[config.mk]
export PLATFORM = asap7
export DESIGN_NAME = addsub_rr_arbiter
export DESIGN_NICKNAME = d
export VERILOG_FILES = /design/src/rtl/addsub_arb_pkg.sv /design/src/rtl/addsub4.sv /design/src/rtl/addsub_rr_arbiter_rr_grant.sv /design/src/rtl/addsub_rr_arbiter.sv
export SDC_FILE = /design/constraint.sdc
export NUM_CORES = 1
export LEC_CHECK = 0
export ABC_AREA = 1
export BUFFER_PORTS_ARGS = -buffer_cell BUFx4_ASAP7_75t_R
export CAP_MARGIN = 20
export CORE_MARGIN = 1
export CORE_UTILIZATION = 40
export CORNER = WC
export DETAILED_ROUTE_END_ITERATION = 8
export PLACE_DENSITY = 0.7
export SETUP_SLACK_MARGIN = 30.0
export SKIP_CTS_REPAIR_TIMING = 1
export SLEW_MARGIN = 15
export SYNTH_ARGS = -nofsm -noshare
export SYNTH_HDL_FRONTEND = slang
export SYNTH_HIERARCHICAL = 1
export SYNTH_MINIMUM_KEEP_SIZE = 0
export SYNTH_SLANG_ARGS = --single-unit
[constraint.sdc]
# times in ps, capacitances in fF
create_clock -name clk -period 629 [get_ports clk]
set_clock_uncertainty 10 [all_clocks]
set_input_delay 62.9 -clock clk [delete_from_list [all_inputs] [get_ports clk]]
set_output_delay 62.9 -clock clk [all_outputs]
set_load 1 [all_outputs]
[src/rtl/addsub_arb_pkg.sv]
// Shared types and the round-robin search helper for addsub_rr_arbiter.
// Used in both builds of the block (ADDSUB_ARB_CMP_EN defined or not).
package addsub_arb_pkg;

    typedef enum logic [1:0] {
        IDLE,
        EXEC,
        HOLD
    } state_t;

    localparam logic MODE_ADD = 1'b0;
    localparam logic MODE_SUB = 1'b1;

    localparam int unsigned MAX_REQ = 8;

    typedef struct packed {
        logic       found;
        logic [2:0] idx;
    } pick_t;

    // First asserted bit of req at or above ptr, wrapping at n (n <= MAX_REQ, ptr < n).
    function automatic pick_t rr_pick(input logic [MAX_REQ-1:0] req,
                                      input logic [2:0]         ptr,
                                      input int unsigned        n);
        pick_t       r;
        int unsigned pos;
        r = '0;
        for (int unsigned k = 0; k < MAX_REQ; k++) begin
            pos = 32'(ptr) + k;
            if (pos >= n) pos = pos - n;
            if (k < n && !r.found && req[pos[2:0]]) begin
                r.found = 1'b1;
                r.idx   = pos[2:0];
            end
        end
        return r;
    endfunction

endpackage

[src/rtl/addsub4.sv]
// Existing 4-bit adder/subtractor: sub=1 computes a + ~b + 1.
module addsub4 (
    input  logic [3:0] a,
    input  logic [3:0] b,
    input  logic       sub,
    output logic [3:0] result,
    output logic       cout
);

    logic [3:0] b_eff;
    logic [4:0] sum;

    always_comb begin
        b_eff  = sub ? ~b : b;
        sum    = {1'b0, a} + {1'b0, b_eff} + {4'b0000, sub};
        result = sum[3:0];
        cout   = sum[4];
    end

endmodule

[src/rtl/addsub_rr_arbiter_rr_grant.sv]
// Combinational round-robin picker: one-hot grant and encoded index of the winner.
module rr_grant
    import addsub_arb_pkg::*;
#(
    parameter  int unsigned NREQ = 4,
    localparam int unsigned IDW  = $clog2(NREQ)
) (
    input  logic [NREQ-1:0] req,
    input  logic [IDW-1:0]  ptr,
    output logic [NREQ-1:0] grant,
    output logic [IDW-1:0]  idx
);

    logic [MAX_REQ-1:0] req_ext;
    pick_t              pick;

    always_comb begin
        req_ext           = '0;
        req_ext[NREQ-1:0] = req;
        pick              = rr_pick(req_ext, 3'(ptr), NREQ);
        idx               = pick.idx[IDW-1:0];
        grant             = '0;
        if (pick.found) grant[pick.idx[IDW-1:0]] = 1'b1;
    end

endmodule

[src/rtl/addsub_rr_arbiter.sv]
// Round-robin arbiter sharing one add/sub datapath among NREQ requesters.
// Define ADDSUB_ARB_CMP_EN to add registered rsp_eq/rsp_lt/rsp_gt outputs.
module addsub_rr_arbiter
    import addsub_arb_pkg::*;
#(
    parameter  int unsigned NREQ  = 4,
    parameter  int unsigned WIDTH = 4,
    localparam int unsigned IDW   = $clog2(NREQ)
) (
    input  logic                  clk,
    input  logic                  rst_n,
    input  logic [NREQ-1:0]       req_valid,
    output logic [NREQ-1:0]       req_ready,
    input  logic [NREQ*WIDTH-1:0] req_a,
    input  logic [NREQ*WIDTH-1:0] req_b,
    input  logic [NREQ-1:0]       req_mode,
    output logic                  rsp_valid,
    input  logic                  rsp_ready,
    output logic [IDW-1:0]        rsp_id,
    output logic [WIDTH-1:0]      rsp_result,
    output logic                  rsp_cout
`ifdef ADDSUB_ARB_CMP_EN
    ,
    output logic                  rsp_eq,
    output logic                  rsp_lt,
    output logic                  rsp_gt
`endif
);

    state_t           state;
    logic [IDW-1:0]   rr_ptr;
    logic [IDW-1:0]   op_id;
    logic [WIDTH-1:0] op_a;
    logic [WIDTH-1:0] op_b;
    logic             op_mode;

    logic [NREQ-1:0]  grant;
    logic [IDW-1:0]   win_idx;
    logic [IDW-1:0]   ptr_next;
    logic [WIDTH-1:0] dp_result;
    logic             dp_cout;

    rr_grant #(.NREQ(NREQ)) u_rr_grant (
        .req   (req_valid),
        .ptr   (rr_ptr),
        .grant (grant),
        .idx   (win_idx)
    );

    // Grant only in IDLE and never while reset is held.
    always_comb begin
        req_ready = '0;
        if (state == IDLE && rst_n) req_ready = grant;
    end

    always_comb begin
        ptr_next = win_idx + 1'b1;
        if (win_idx == IDW'(NREQ - 1)) ptr_next = '0;
    end

    generate
        if (WIDTH == 4) begin : g_dp4
            addsub4 u_addsub4 (
                .a      (op_a),
                .b      (op_b),
                .sub    (op_mode),
                .result (dp_result),
                .cout   (dp_cout)
            );
        end else begin : g_dp_inline
            localparam int unsigned SW = WIDTH + 1;
            logic [WIDTH:0] sum;
            always_comb begin
                sum       = {1'b0, op_a} + {1'b0, (op_mode == MODE_SUB) ? ~op_b : op_b} + SW'(op_mode);
                dp_result = sum[WIDTH-1:0];
                dp_cout   = sum[WIDTH];
            end
        end
    endgenerate

`ifdef ADDSUB_ARB_CMP_EN
    logic cmp_eq, cmp_lt, cmp_gt;
    always_comb begin
        cmp_eq = (op_a == op_b);
        cmp_lt = (op_a <  op_b);
        cmp_gt = (op_a >  op_b);
    end
`endif

    always_ff @(posedge clk or negedge rst_n) begin
        if (!rst_n) begin
            state      <= IDLE;
            rr_ptr     <= '0;
            op_id      <= '0;
            op_a       <= '0;
            op_b       <= '0;
            op_mode    <= MODE_ADD;
            rsp_valid  <= 1'b0;
            rsp_id     <= '0;
            rsp_result <= '0;
            rsp_cout   <= 1'b0;
`ifdef ADDSUB_ARB_CMP_EN
            rsp_eq     <= 1'b0;
            rsp_lt     <= 1'b0;
            rsp_gt     <= 1'b0;
`endif
        end else begin
            case (state)
                IDLE: begin
                    if (|grant) begin
                        op_a    <= req_a[32'(win_idx) * WIDTH +: WIDTH];
                        op_b    <= req_b[32'(win_idx) * WIDTH +: WIDTH];
                        op_mode <= req_mode[win_idx];
                        op_id   <= win_idx;
                        rr_ptr  <= ptr_next;
                        state   <= EXEC;
                    end
                end
                EXEC: begin
                    rsp_result <= dp_result;
                    rsp_cout   <= dp_cout;
                    rsp_id     <= op_id;
                    rsp_valid  <= 1'b1;
`ifdef ADDSUB_ARB_CMP_EN
                    rsp_eq     <= cmp_eq;
                    rsp_lt     <= cmp_lt;
                    rsp_gt     <= cmp_gt;
`endif
                    state      <= HOLD;
                end
                HOLD: begin
                    if (rsp_ready) begin
                        rsp_valid <= 1'b0;
                        state     <= IDLE;
                    end
                end
                default: state <= IDLE;
            endcase
        end
    end

endmodule
==> summary.txt, run 1 <==
Status -> completed
Final Hold Vio Count -> 0
WL final -> 561 um
CP max stage delay -> 110 ps
Post-synthesis area per instance -> 0.121 um2
Initial detailed-routing violation count -> 28
Total number of yosys warnings -> 34
Total CTS buffers -> 3
Final core utilization -> 55.6%
Synth cell count leaders -> NOR2x1, OAI21x1, INVx1
Worst R2R Path Depth -> 16
IO Port Bufs -> 54
Sequential-to-total area share from yosys stat -> 27.0%
Clk sink count -> 23
Final slew viol count -> 0
Root buffer cell -> BUFx2
Largest net degree at the start of global routing -> 28
Initial Util -> 41.9%
Post-Syn Area -> 32.3 um2
Setup CP Type -> reg -> out
Fmax -> 1590 MHz
CP Launch Type -> register
Rel. slew slack -> 53.5%
Synthesis-stage register bit count -> 23
Hold Path Class -> in -> async
Fillers -> 418
Vias -> 2339
RD Place Congestion -> 0.493
Area grow syn2layout -> 32.6%
Post-synthesis cell count -> 266
Top_reg_cell synth -> DFFASRHQNx1
Vias in the first global route -> 2265
Final Cycle Share -> 99.8%
Area occupied by multi-input gates -> 20.5 um2
Worst reg2reg endpoint -> op_mode$_DFFE_PN0P_
Die area -> 121 um2
ANT cells -> 0
Fraction of layout cells with a size suffix above 1 -> 31.5%
First-pass GRT wire length -> 952 um
CP max stage cell -> DFFASRHQNx1
Reg2Reg Launch Point -> rr_ptr[0]$_DFFE_PN0P_
Asr flop ratio synth -> 100%
Critical path peak fanout -> 4
I/O pin total -> 55
Tightest Pin Transition -> 149 ps
Req. time, crit path -> 556 ps
Die width -> 11.0 um
Smallest hold slack -> 6.60 ps
All-Layer GR Usage -> 5.77%
Clock slew seen by the registers of the worst setup and hold paths -> 61 ps
CTS max path bufs -> 2
Post-synth top area cell -> DFFASRHQNx1
Post-synth cell types -> 29
Area of the core -> 77.0 um2
Synth area leaders -> DFFASRHQNx1, OAI21x1, NOR2x1
GR Overflow Total -> 0
Top cell type's share of synthesized area -> 27.0%
# nets final -> 404
Worst path arrival time -> 555 ps
Max-cap violation count -> 0
ANT nets after route -> 0
CP Cell Sequence -> INVx2 > BUFx6f > XNOR2x2 > OAI21x1 > AND2x4 > NOR2x2 > AOI21x1 > BUFx3 > AOI21x1 > AND3x1 > BUFx4f
FF+latch area -> 8.72 um2
Die H -> 11.0 um
CP startpoint -> rr_ptr[0]$_DFFE_PN0P_
Final setup viols -> 0
Register-to-register setup slack -> 12 ps
CTS tree -> built
CTS H-tree lvls -> 1
Most numerous cell in the Yosys netlist -> NOR2x1
Crit path to -> req_ready[2]
Site Rows -> 32
Routed length per instance -> 1.33 um
Setup crit end kind -> primary output
Later-pin clock latency in the skew report -> 72 ps
Cell mode on critical path -> AOI21x1
Via/cell ratio -> 5.53
RSZ-0062 raised after global routing -> yes
Period minus WS final -> 628 ps
DRT Pass-1 Iters -> 2
Hpwl dp -> 485 um
Residual DRC -> 0
-- critical path, delay by kind of cell (launching register included) --
kind	cells	cell delay, ps
XOR/XNOR	1	46
AO/OA/AOI/OAI	3	86
flip-flops	1	110
buffers and inverters	4	130
AND/OR/NAND/NOR	3	109
-- kinds of logic after synthesis --
kind of cell	count (synthesis)	share of synthesized area [%]
xor gates and xnor gates	9	4.61
other	1	0.136
DFF	23	27.0
and+or+nand+nor	108	31.3
buffers and inverters	52	10.3
adders and majority gates	1	0.633
AOI/OAI and AO/OA	72	25.9
-- area by class of cell --
type / instances / area share [%]
timing repair buffer: 76 / 18.4
multi-input combinational: 190 / 48.0
inverter: 42 / 4.77
timing repair inverter: 1 / 0.750
tie: 23 / 2.35
sequential: 23 / 20.4
tap: 64 / 4.36
clock buffer: 4 / 0.988
-- sequential cells by signal, indices dropped and copies added, names as in the netlist --
register,flops
rsp_result,4
rsp_id,2
op_mode,1
rsp_valid,1
rsp_cout,1
op_a,4
rr_ptr,2
state,2
op_b,4
op_id,2
-- layer usage --
metal | vias up | track usage (%) | routed length [um]
M4 | 34 | 1.19 | 38
M1 | 984 | - | -
M7 | - | 0 | 0
M5 | 0 | 2.23 | 26
M2 | 1231 | 12.5 | 212
M3 | 90 | 12.1 | 283
M6 | 0 | 0 | 0
-- worst min path at each step --
| stage | startpoint | end | slack [ps] | depth (start not counted) |
|---|---|---|---|---|
| 6_report | rst_n | op_b[2]$_DFFE_PN0P_ | 7 | 2 |
| 5_1_grt | rst_n | rr_ptr[1]$_DFFE_PN0P_ | 7 | 2 |
| 4_1_cts | rst_n | rr_ptr[1]$_DFFE_PN0P_ | -16 | 1 |
| 3_5_place_dp | rr_ptr[1]$_DFFE_PN0P_ | rr_ptr[1]$_DFFE_PN0P_ | 74 | 1 |
| 3_3_place_gp | rr_ptr[1]$_DFFE_PN0P_ | rr_ptr[1]$_DFFE_PN0P_ | 73 | 1 |
| 2_1_floorplan | rst_n | op_a[0]$_DFFE_PN0P_ | 25 | 0 |
-- cell usage in the layout, fill, tap and decap left out, types with 4 or more instances in the layout --
cell type    instances
OAI21x1             52
AO21x1               8
INVx2                4
BUFx6f               6
NAND2x2             11
AOI21x1              8
BUFx4f               5
TIEHIx1             23
INVx1               36
DFFASRHQNx1         23
NOR2x2               4
BUFx4               50
NAND2x1             20
AND3x1               4
XOR2x2               5
NOR2x1              63
BUFx2               14
-- per-stage QoR --
stage	worst slack (ps)	TNS, ps	instances	instance area, um2
after floorplan	31.4	0	288	33.2
after global placement	-5.84	-24.7	410	40.5
after detailed placement	-7.21	-26.2	410	40.5
after CTS	-36.2	-231	414	40.9
after global routing	-19.9	-121	423	42.8
final	1.20	0	423	42.8
Power of run 1 is left out: the tool's default activity adds up to more than one toggle a clock period on the data nets, which glitch-free logic cannot reach.
==> run 2: changes to the inputs <==
- CTS_BUF_LIST: unset -> BUFx8_ASAP7_75t_R
==> run 2 against run 1 <==
  * Worst setup slack improved by 17 ps
  * Worst hold slack got worse by 4.7 ps
  * Global-route usage about the same
  * Die area unchanged
  * Fmax increased by 2.7%
  * Sequential share of layout area increased by 0.32 points
  * Wire length decreased by 0.71%
  * Design area decreased by 1.5%
  * Critical endpoint unchanged
  * Via count decreased by 2.1%
==> summary.txt, run 2 (synthesis results as in run 1) <==
Setup WS post-layout -> 17.9 ps (was 1.20 ps)
Vias -> 2290 (was 2339)
Tightest Pin Transition -> 147 ps (was 149 ps)
Via/cell ratio -> 5.47 (was 5.53)
CTS max path bufs -> 2 (unchanged)
Vias in the first global route -> 2267 (was 2265)
All-Layer GR Usage -> 5.80% (was 5.77%)
Non-filler cells, final -> 419 (was 423)
Worst R2R Path Depth -> 14 (was 16)
Placed insts -> 410 (unchanged)
Status -> completed (unchanged)
# nets final -> 400 (was 404)
Largest net degree at the start of global routing -> 28 (unchanged)
RD Place Congestion -> 0.493 (unchanged)
Setup crit end kind -> primary output (unchanged)
Fmax -> 1640 MHz (was 1590 MHz)
Later-pin clock latency in the skew report -> 65 ps (was 72 ps)
Req. time, crit path -> 556 ps (about the same)
Area of the core -> 77.0 um2 (unchanged)
CP Cell Sequence -> INVx2 > BUFx6f > XNOR2x2 > OAI21x1 > AND2x4 > NOR2x2 > AOI21x1 > BUFx3 > AOI21x1 > AND3x1 > BUFx4f (unchanged)
Worst path arrival time -> 538 ps (was 555 ps)
Hold Path Class -> in -> async (unchanged)
Cell mode on critical path -> AOI21x1 (unchanged)
Post-DP Area -> 40.5 um2 (unchanged)
DRT Pass-1 Iters -> 3 (was 2)
CP startpoint -> rr_ptr[0]$_DFFE_PN0P_ (unchanged)
Initial Util -> 41.9% (unchanged)
Initial detailed-routing violation count -> 42 (was 28)
Crit path to -> req_ready[2] (unchanged)
Final Cycle Share -> 97.1% (was 99.8%)
Top flop regs -> op_a x4, op_b x4, rsp_result x4 (unchanged)
Wl on M2 -> 210 um (was 212 um)
CP max stage delay -> 99 ps (was 110 ps)
Routed length per instance -> 1.33 um (about the same)
Fraction of layout cells with a size suffix above 1 -> 30.4% (was 31.5%)
IO Port Bufs -> 54 (unchanged)
Site Rows -> 32 (unchanged)
Register-to-register setup slack -> 31 ps (was 12 ps)
CP Launch Type -> register (unchanged)
RSZ-0062 raised after global routing -> yes (unchanged)
First-pass GRT wire length -> 954 um (was 952 um)
Worst reg2reg endpoint -> op_a[0]$_DFFE_PN0P_ (was op_mode$_DFFE_PN0P_)
Critical path peak fanout -> 4 (unchanged)
Residual DRC -> 0 (unchanged)
Clock slew seen by the registers of the worst setup and hold paths -> 25 ps (was 61 ps)
Die width -> 11.0 um (unchanged)
Area grow syn2layout -> 30.6% (was 32.6%)
WL final -> 557 um (was 561 um)
ANT cells -> 0 (unchanged)
Root buffer cell -> BUFx8 (was BUFx2)
M4 wire len -> 39 um (was 38 um)
Final core utilization -> 54.7% (was 55.6%)
Period minus WS final -> 611 ps (was 628 ps)
Design area -> 42.1 um2 (was 42.8 um2)
Reg2Reg Launch Point -> rr_ptr[0]$_DFFE_PN0P_ (unchanged)
GR Overflow Total -> 0 (unchanged)
CTS tree -> built (unchanged)
Die H -> 11.0 um (unchanged)
Hpwl dp -> 485 um (unchanged)
Final slew viol count -> 0 (unchanged)
Final Hold Vio Count -> 0 (unchanged)
Worst slack at placement -> -7.21 ps (unchanged)
Final setup viols -> 0 (unchanged)
Fillers -> 429 (was 418)
Total CTS buffers -> 3 (unchanged)
Setup CP Type -> reg -> out (unchanged)
CP max stage cell -> DFFASRHQNx1 (unchanged)
CTS H-tree lvls -> 1 (unchanged)
Most common cell after layout, fill and taps aside -> NOR2x1 (unchanged)
M3 WL -> 280 um (was 283 um)
Clk sink count -> 23 (unchanged)
Rel. slew slack -> 54.0% (was 53.5%)
ANT nets after route -> 0 (unchanged)
Commonest cells after routing, fill and taps aside -> NOR2x1, OAI21x1, BUFx4 (unchanged)
I/O pin total -> 55 (unchanged)
Max-cap violation count -> 0 (unchanged)
Die area -> 121 um2 (unchanged)
[run 2: layout make-up]
cell class	instances	area, um2	area share [%]
well taps	64	1.87	4.43
multi-input cells	190	20.5	48.6
clock inverters	1	0.0583	0.138
tie cells	23	1.01	2.39
inverters	42	2.00	4.74
clock buffers	3	0.525	1.25
flip-flops and latches	23	8.72	20.7
repair buffers	73	7.49	17.8
[run 2: critical path, delay by kind of cell (launching register included)]
family,cells,cell delay [ps]
buf+inv,4,131
simple gates,3,110
flops,1,99
compound gates,3,86
xor+xnor,1,46
[run 2: how the worst min path moves through the flow]
| stage | to | start | slack, ps |
|---|---|---|---|
| after CTS | rsp_result[3]$_DFFE_PN0P_ | rst_n | 4 |
| after detailed placement | rr_ptr[1]$_DFFE_PN0P_ | rr_ptr[1]$_DFFE_PN0P_ | 74 |
| final | rsp_result[3]$_DFFE_PN0P_ | rst_n | 2 |
| after floorplan | op_a[0]$_DFFE_PN0P_ | rst_n | 25 |
| after global placement | rr_ptr[1]$_DFFE_PN0P_ | rr_ptr[1]$_DFFE_PN0P_ | 73 |
| after global routing | rsp_result[3]$_DFFE_PN0P_ | rst_n | 5 |
[run 2: routing by layer]
metal	share of wire [%]	track usage [%]
M7	0	0
M4	7.0	1.19
M6	0	0
M5	4.8	2.33
M3	50	12.2
M2	38	12.5
[run 2: stage by stage]
step           setup TNS, ps  hold WS, ps
6_report                   0         1.86
2_1_floorplan              0         24.7
3_5_place_dp           -26.2         74.4
3_3_place_gp           -24.7         73.2
5_1_grt                    0         5.22
4_1_cts                -78.3         3.56
Power of run 2 is left out for the same reason.
==> run 3: changes to the inputs <==
- SYNTH_HIERARCHICAL: 1 -> unset
- SYNTH_MINIMUM_KEEP_SIZE: 0 -> unset
==> run 3 against run 2 <==
  * Core utilization down 1.7 points
  * Critical endpoint is now req_ready[0]
  * Highest routed layer unchanged
  * Largest cell class unchanged
  * Clock-buffer cell count unchanged
  * Area after synthesis down 5.5%
==> summary.txt, run 3 <==
Status -> completed (unchanged)
Synth cell count leaders -> NOR2x1, NAND2x1, AOI21x1 (was NOR2x1, OAI21x1, INVx1)
Final setup TNS -> 0 ps (unchanged)
I/O pin total -> 55 (unchanged)
Area grow syn2layout -> 30.7% (was 30.6%)
Hold Path Class -> in -> async (unchanged)
Asr flop ratio synth -> 100% (unchanged)
Final Cycle Share -> 92.5% (was 97.1%)
ANT cells -> 0 (unchanged)
Die width -> 10.7 um (was 11.0 um)
Final Hold Vio Count -> 0 (unchanged)
Post-synth top area cell -> DFFASRHQNx1 (unchanged)
Die H -> 10.7 um (was 11.0 um)
Initial detailed-routing violation count -> 16 (was 42)
Top cell type's share of synthesized area -> 28.6% (was 27.0%)
Worst path arrival time -> 509 ps (was 538 ps)
CP max stage cell -> DFFASRHQNx1 (unchanged)
Area of the core -> 75.1 um2 (was 77.0 um2)
Residual DRC -> 0 (unchanged)
Clock slew seen by the registers of the worst setup and hold paths -> 25 ps (about the same)
Total CTS buffers -> 3 (unchanged)
Commonest cells after routing, fill and taps aside -> BUFx4, NOR2x1, NAND2x1 (was NOR2x1, OAI21x1, BUFx4)
Clk sink count -> 23 (unchanged)
CP Cell Sequence -> BUFx6f > XOR2x2 > OAI21x1 > NAND2x2 > NOR2x2 > OAI21x1 > AND5x1 > BUFx4 (was INVx2 > BUFx6f > XNOR2x2 > OAI21x1 > AND2x4 > NOR2x2 > AOI21x1 > BUFx3 > AOI21x1 > AND3x1 > BUFx4f)
CP max stage delay -> 101 ps (was 99 ps)
# nets final -> 377 (was 400)
Fillers -> 401 (was 429)
Initial Util -> 40.6% (was 41.9%)
Sequential-to-total area share from yosys stat -> 28.6% (was 27.0%)
DRT Pass-1 Iters -> 2 (was 3)
Setup crit end kind -> primary output (unchanged)
Total number of yosys warnings -> 1 (was 34)
All-Layer GR Usage -> 6.38% (was 5.80%)
Die area -> 115 um2 (was 121 um2)
Via/cell ratio -> 5.58 (was 5.47)
Hpwl dp -> 458 um (was 485 um)
Site Rows -> 32 (unchanged)
RD Place Congestion -> 0.505 (was 0.493)
IO Port Bufs -> 54 (unchanged)
Synthesis-stage register bit count -> 23 (unchanged)
Post-synth cell types -> 27 (was 29)
GR Overflow Total -> 0 (unchanged)
Final setup viols -> 0 (unchanged)
Period minus WS final -> 582 ps (was 611 ps)
Post-synthesis area per instance -> 0.125 um2 (was 0.121 um2)
Critical path peak fanout -> 7 (was 4)
WL final -> 578 um (was 557 um)
Most common cell after layout, fill and taps aside -> BUFx4 (was NOR2x1)
Later-pin clock latency in the skew report -> 65 ps (about the same)
Setup CP Type -> reg -> out (unchanged)
Max-cap violation count -> 0 (unchanged)
Top_reg_cell synth -> DFFASRHQNx1 (unchanged)
Vias in the first global route -> 2096 (was 2267)
Fmax -> 1720 MHz (was 1640 MHz)
Tightest Pin Transition -> 166 ps (was 147 ps)
FF+latch area -> 8.72 um2 (unchanged)
RSZ-0062 raised after global routing -> no (was yes)
Area occupied by multi-input gates -> 19.4 um2 (was 20.5 um2)
Req. time, crit path -> 556 ps (about the same)
CTS H-tree lvls -> 1 (unchanged)
Most numerous cell in the Yosys netlist -> NOR2x1 (unchanged)
Cell mode on critical path -> OAI21x1 (was AOI21x1)
Largest net degree at the start of global routing -> 25 (was 28)
Synth area leaders -> DFFASRHQNx1, NOR2x1, AOI21x1 (was DFFASRHQNx1, OAI21x1, NOR2x1)
Post-Syn Area -> 30.5 um2 (was 32.3 um2)
Vias -> 2198 (was 2290)
Final slew viol count -> 0 (unchanged)
CTS max path bufs -> 2 (unchanged)
Root buffer cell -> BUFx8 (unchanged)
CP Launch Type -> register (unchanged)
Top flop regs -> op_a x4, op_b x4, rsp_result x4 (unchanged)
ANT nets after route -> 0 (unchanged)
Fraction of layout cells with a size suffix above 1 -> 33.3% (was 30.4%)
Post-synthesis cell count -> 244 (was 266)
First-pass GRT wire length -> 939 um (was 954 um)
Rel. slew slack -> 48.1% (was 54.0%)
CTS tree -> built (unchanged)
Routed length per instance -> 1.47 um (was 1.33 um)
==> run 3: changes by cell type after synthesis, moves of 3 or more <==
cell     before  now
XOR2x1        3    0
NAND3x1       1    8
OAI21x1      52    9
NOR2x1       64   46
AO21x1        8   13
NAND2x1      25   41
NOR2x2        3    0
AND2x2        3    8
AOI21x1       8   32
INVx1        38   23
==> run 3: layout make-up <==
type	count	area share, %
Tap cell	64	4.69
Clock buffer	3	1.32
Sequential cell	23	21.9
Inverter	25	2.93
Timing Repair Buffer	73	17.7
Multi-Input combinational cell	182	48.8
Tie cell	23	2.53
Clock inverter	1	0.146
==> run 3: path summary, 6_finish.rpt <==
kind | start | to | slack (ps) | cells past startpoint
worst max-delay path | rr_ptr[0]$_DFFE_PN0P_ | req_ready[0] | 47 | 8
worst min-delay path | rst_n | op_a[0]$_DFFE_PN0P_ | 0.05 | 1
worst max register to register | rr_ptr[0]$_DFFE_PN0P_ | op_b[0]$_DFFE_PN0P_ | 56 | 12
worst min register to register | op_id[0]$_DFFE_PN0P_ | op_id[0]$_DFFE_PN0P_ | 78 | 1
max in group asynchronous | rst_n | rsp_result[3]$_DFFE_PN0P_ | 585 | 1
min in group clk | rsp_ready | state[1]$_DFFE_PN0P_ | 32 | 3
==> run 3: kinds of logic after synthesis <==
group	share of synthesized area [%]
adder cells (fa/ha/maj)	2.01
flip-flops	28.6
XOR/XNOR	3.68
AND/OR/NAND/NOR	37.1
buffers and inverters	9.00
other	0.144
AO/OA/AOI/OAI	19.4
==> run 3: layer usage <==
| metal | global-route usage [%] | share of wire, % | wire, um | vias up |
|---|---|---|---|---|
| M7 | 0 | 0 | 0 | - |
| M6 | 0 | 0 | 0 | 0 |
| M5 | 2.09 | 4.7 | 27 | 0 |
| M4 | 1.65 | 8.0 | 46 | 33 |
| M3 | 12.5 | 49 | 282 | 105 |
| M2 | 14.9 | 38 | 221 | 1151 |
| M1 | - | - | - | 909 |
==> run 3: stage by stage <==
| stage | util (%) | instance area, um2 | cells | worst slack (ps) | hold slack, ps |
|---|---|---|---|---|---|
| floorplan | - | 31.4 | 266 | 121 | 24.7 |
| global route | 53.0 | 39.8 | 394 | 30.7 | 0.757 |
| finish | 53.0 | 39.8 | 394 | 47.4 | 0.0521 |
| detailed placement | 50.2 | 37.7 | 376 | 52.3 | 77.5 |
| CTS | 50.9 | 38.3 | 380 | 5.22 | 0.586 |
| global placement | 50.2 | 37.7 | 376 | 62.5 | 75.9 |
==> run 3: worst max-delay path, delay by kind of cell, from the launching register on <==
family / cells / cell delay (ps)
buf+inv: 2 / 82
xor+xnor: 1 / 58
flops: 1 / 101
compound gates: 2 / 69
simple gates: 3 / 131
Power of run 3 is left out for the same reason.
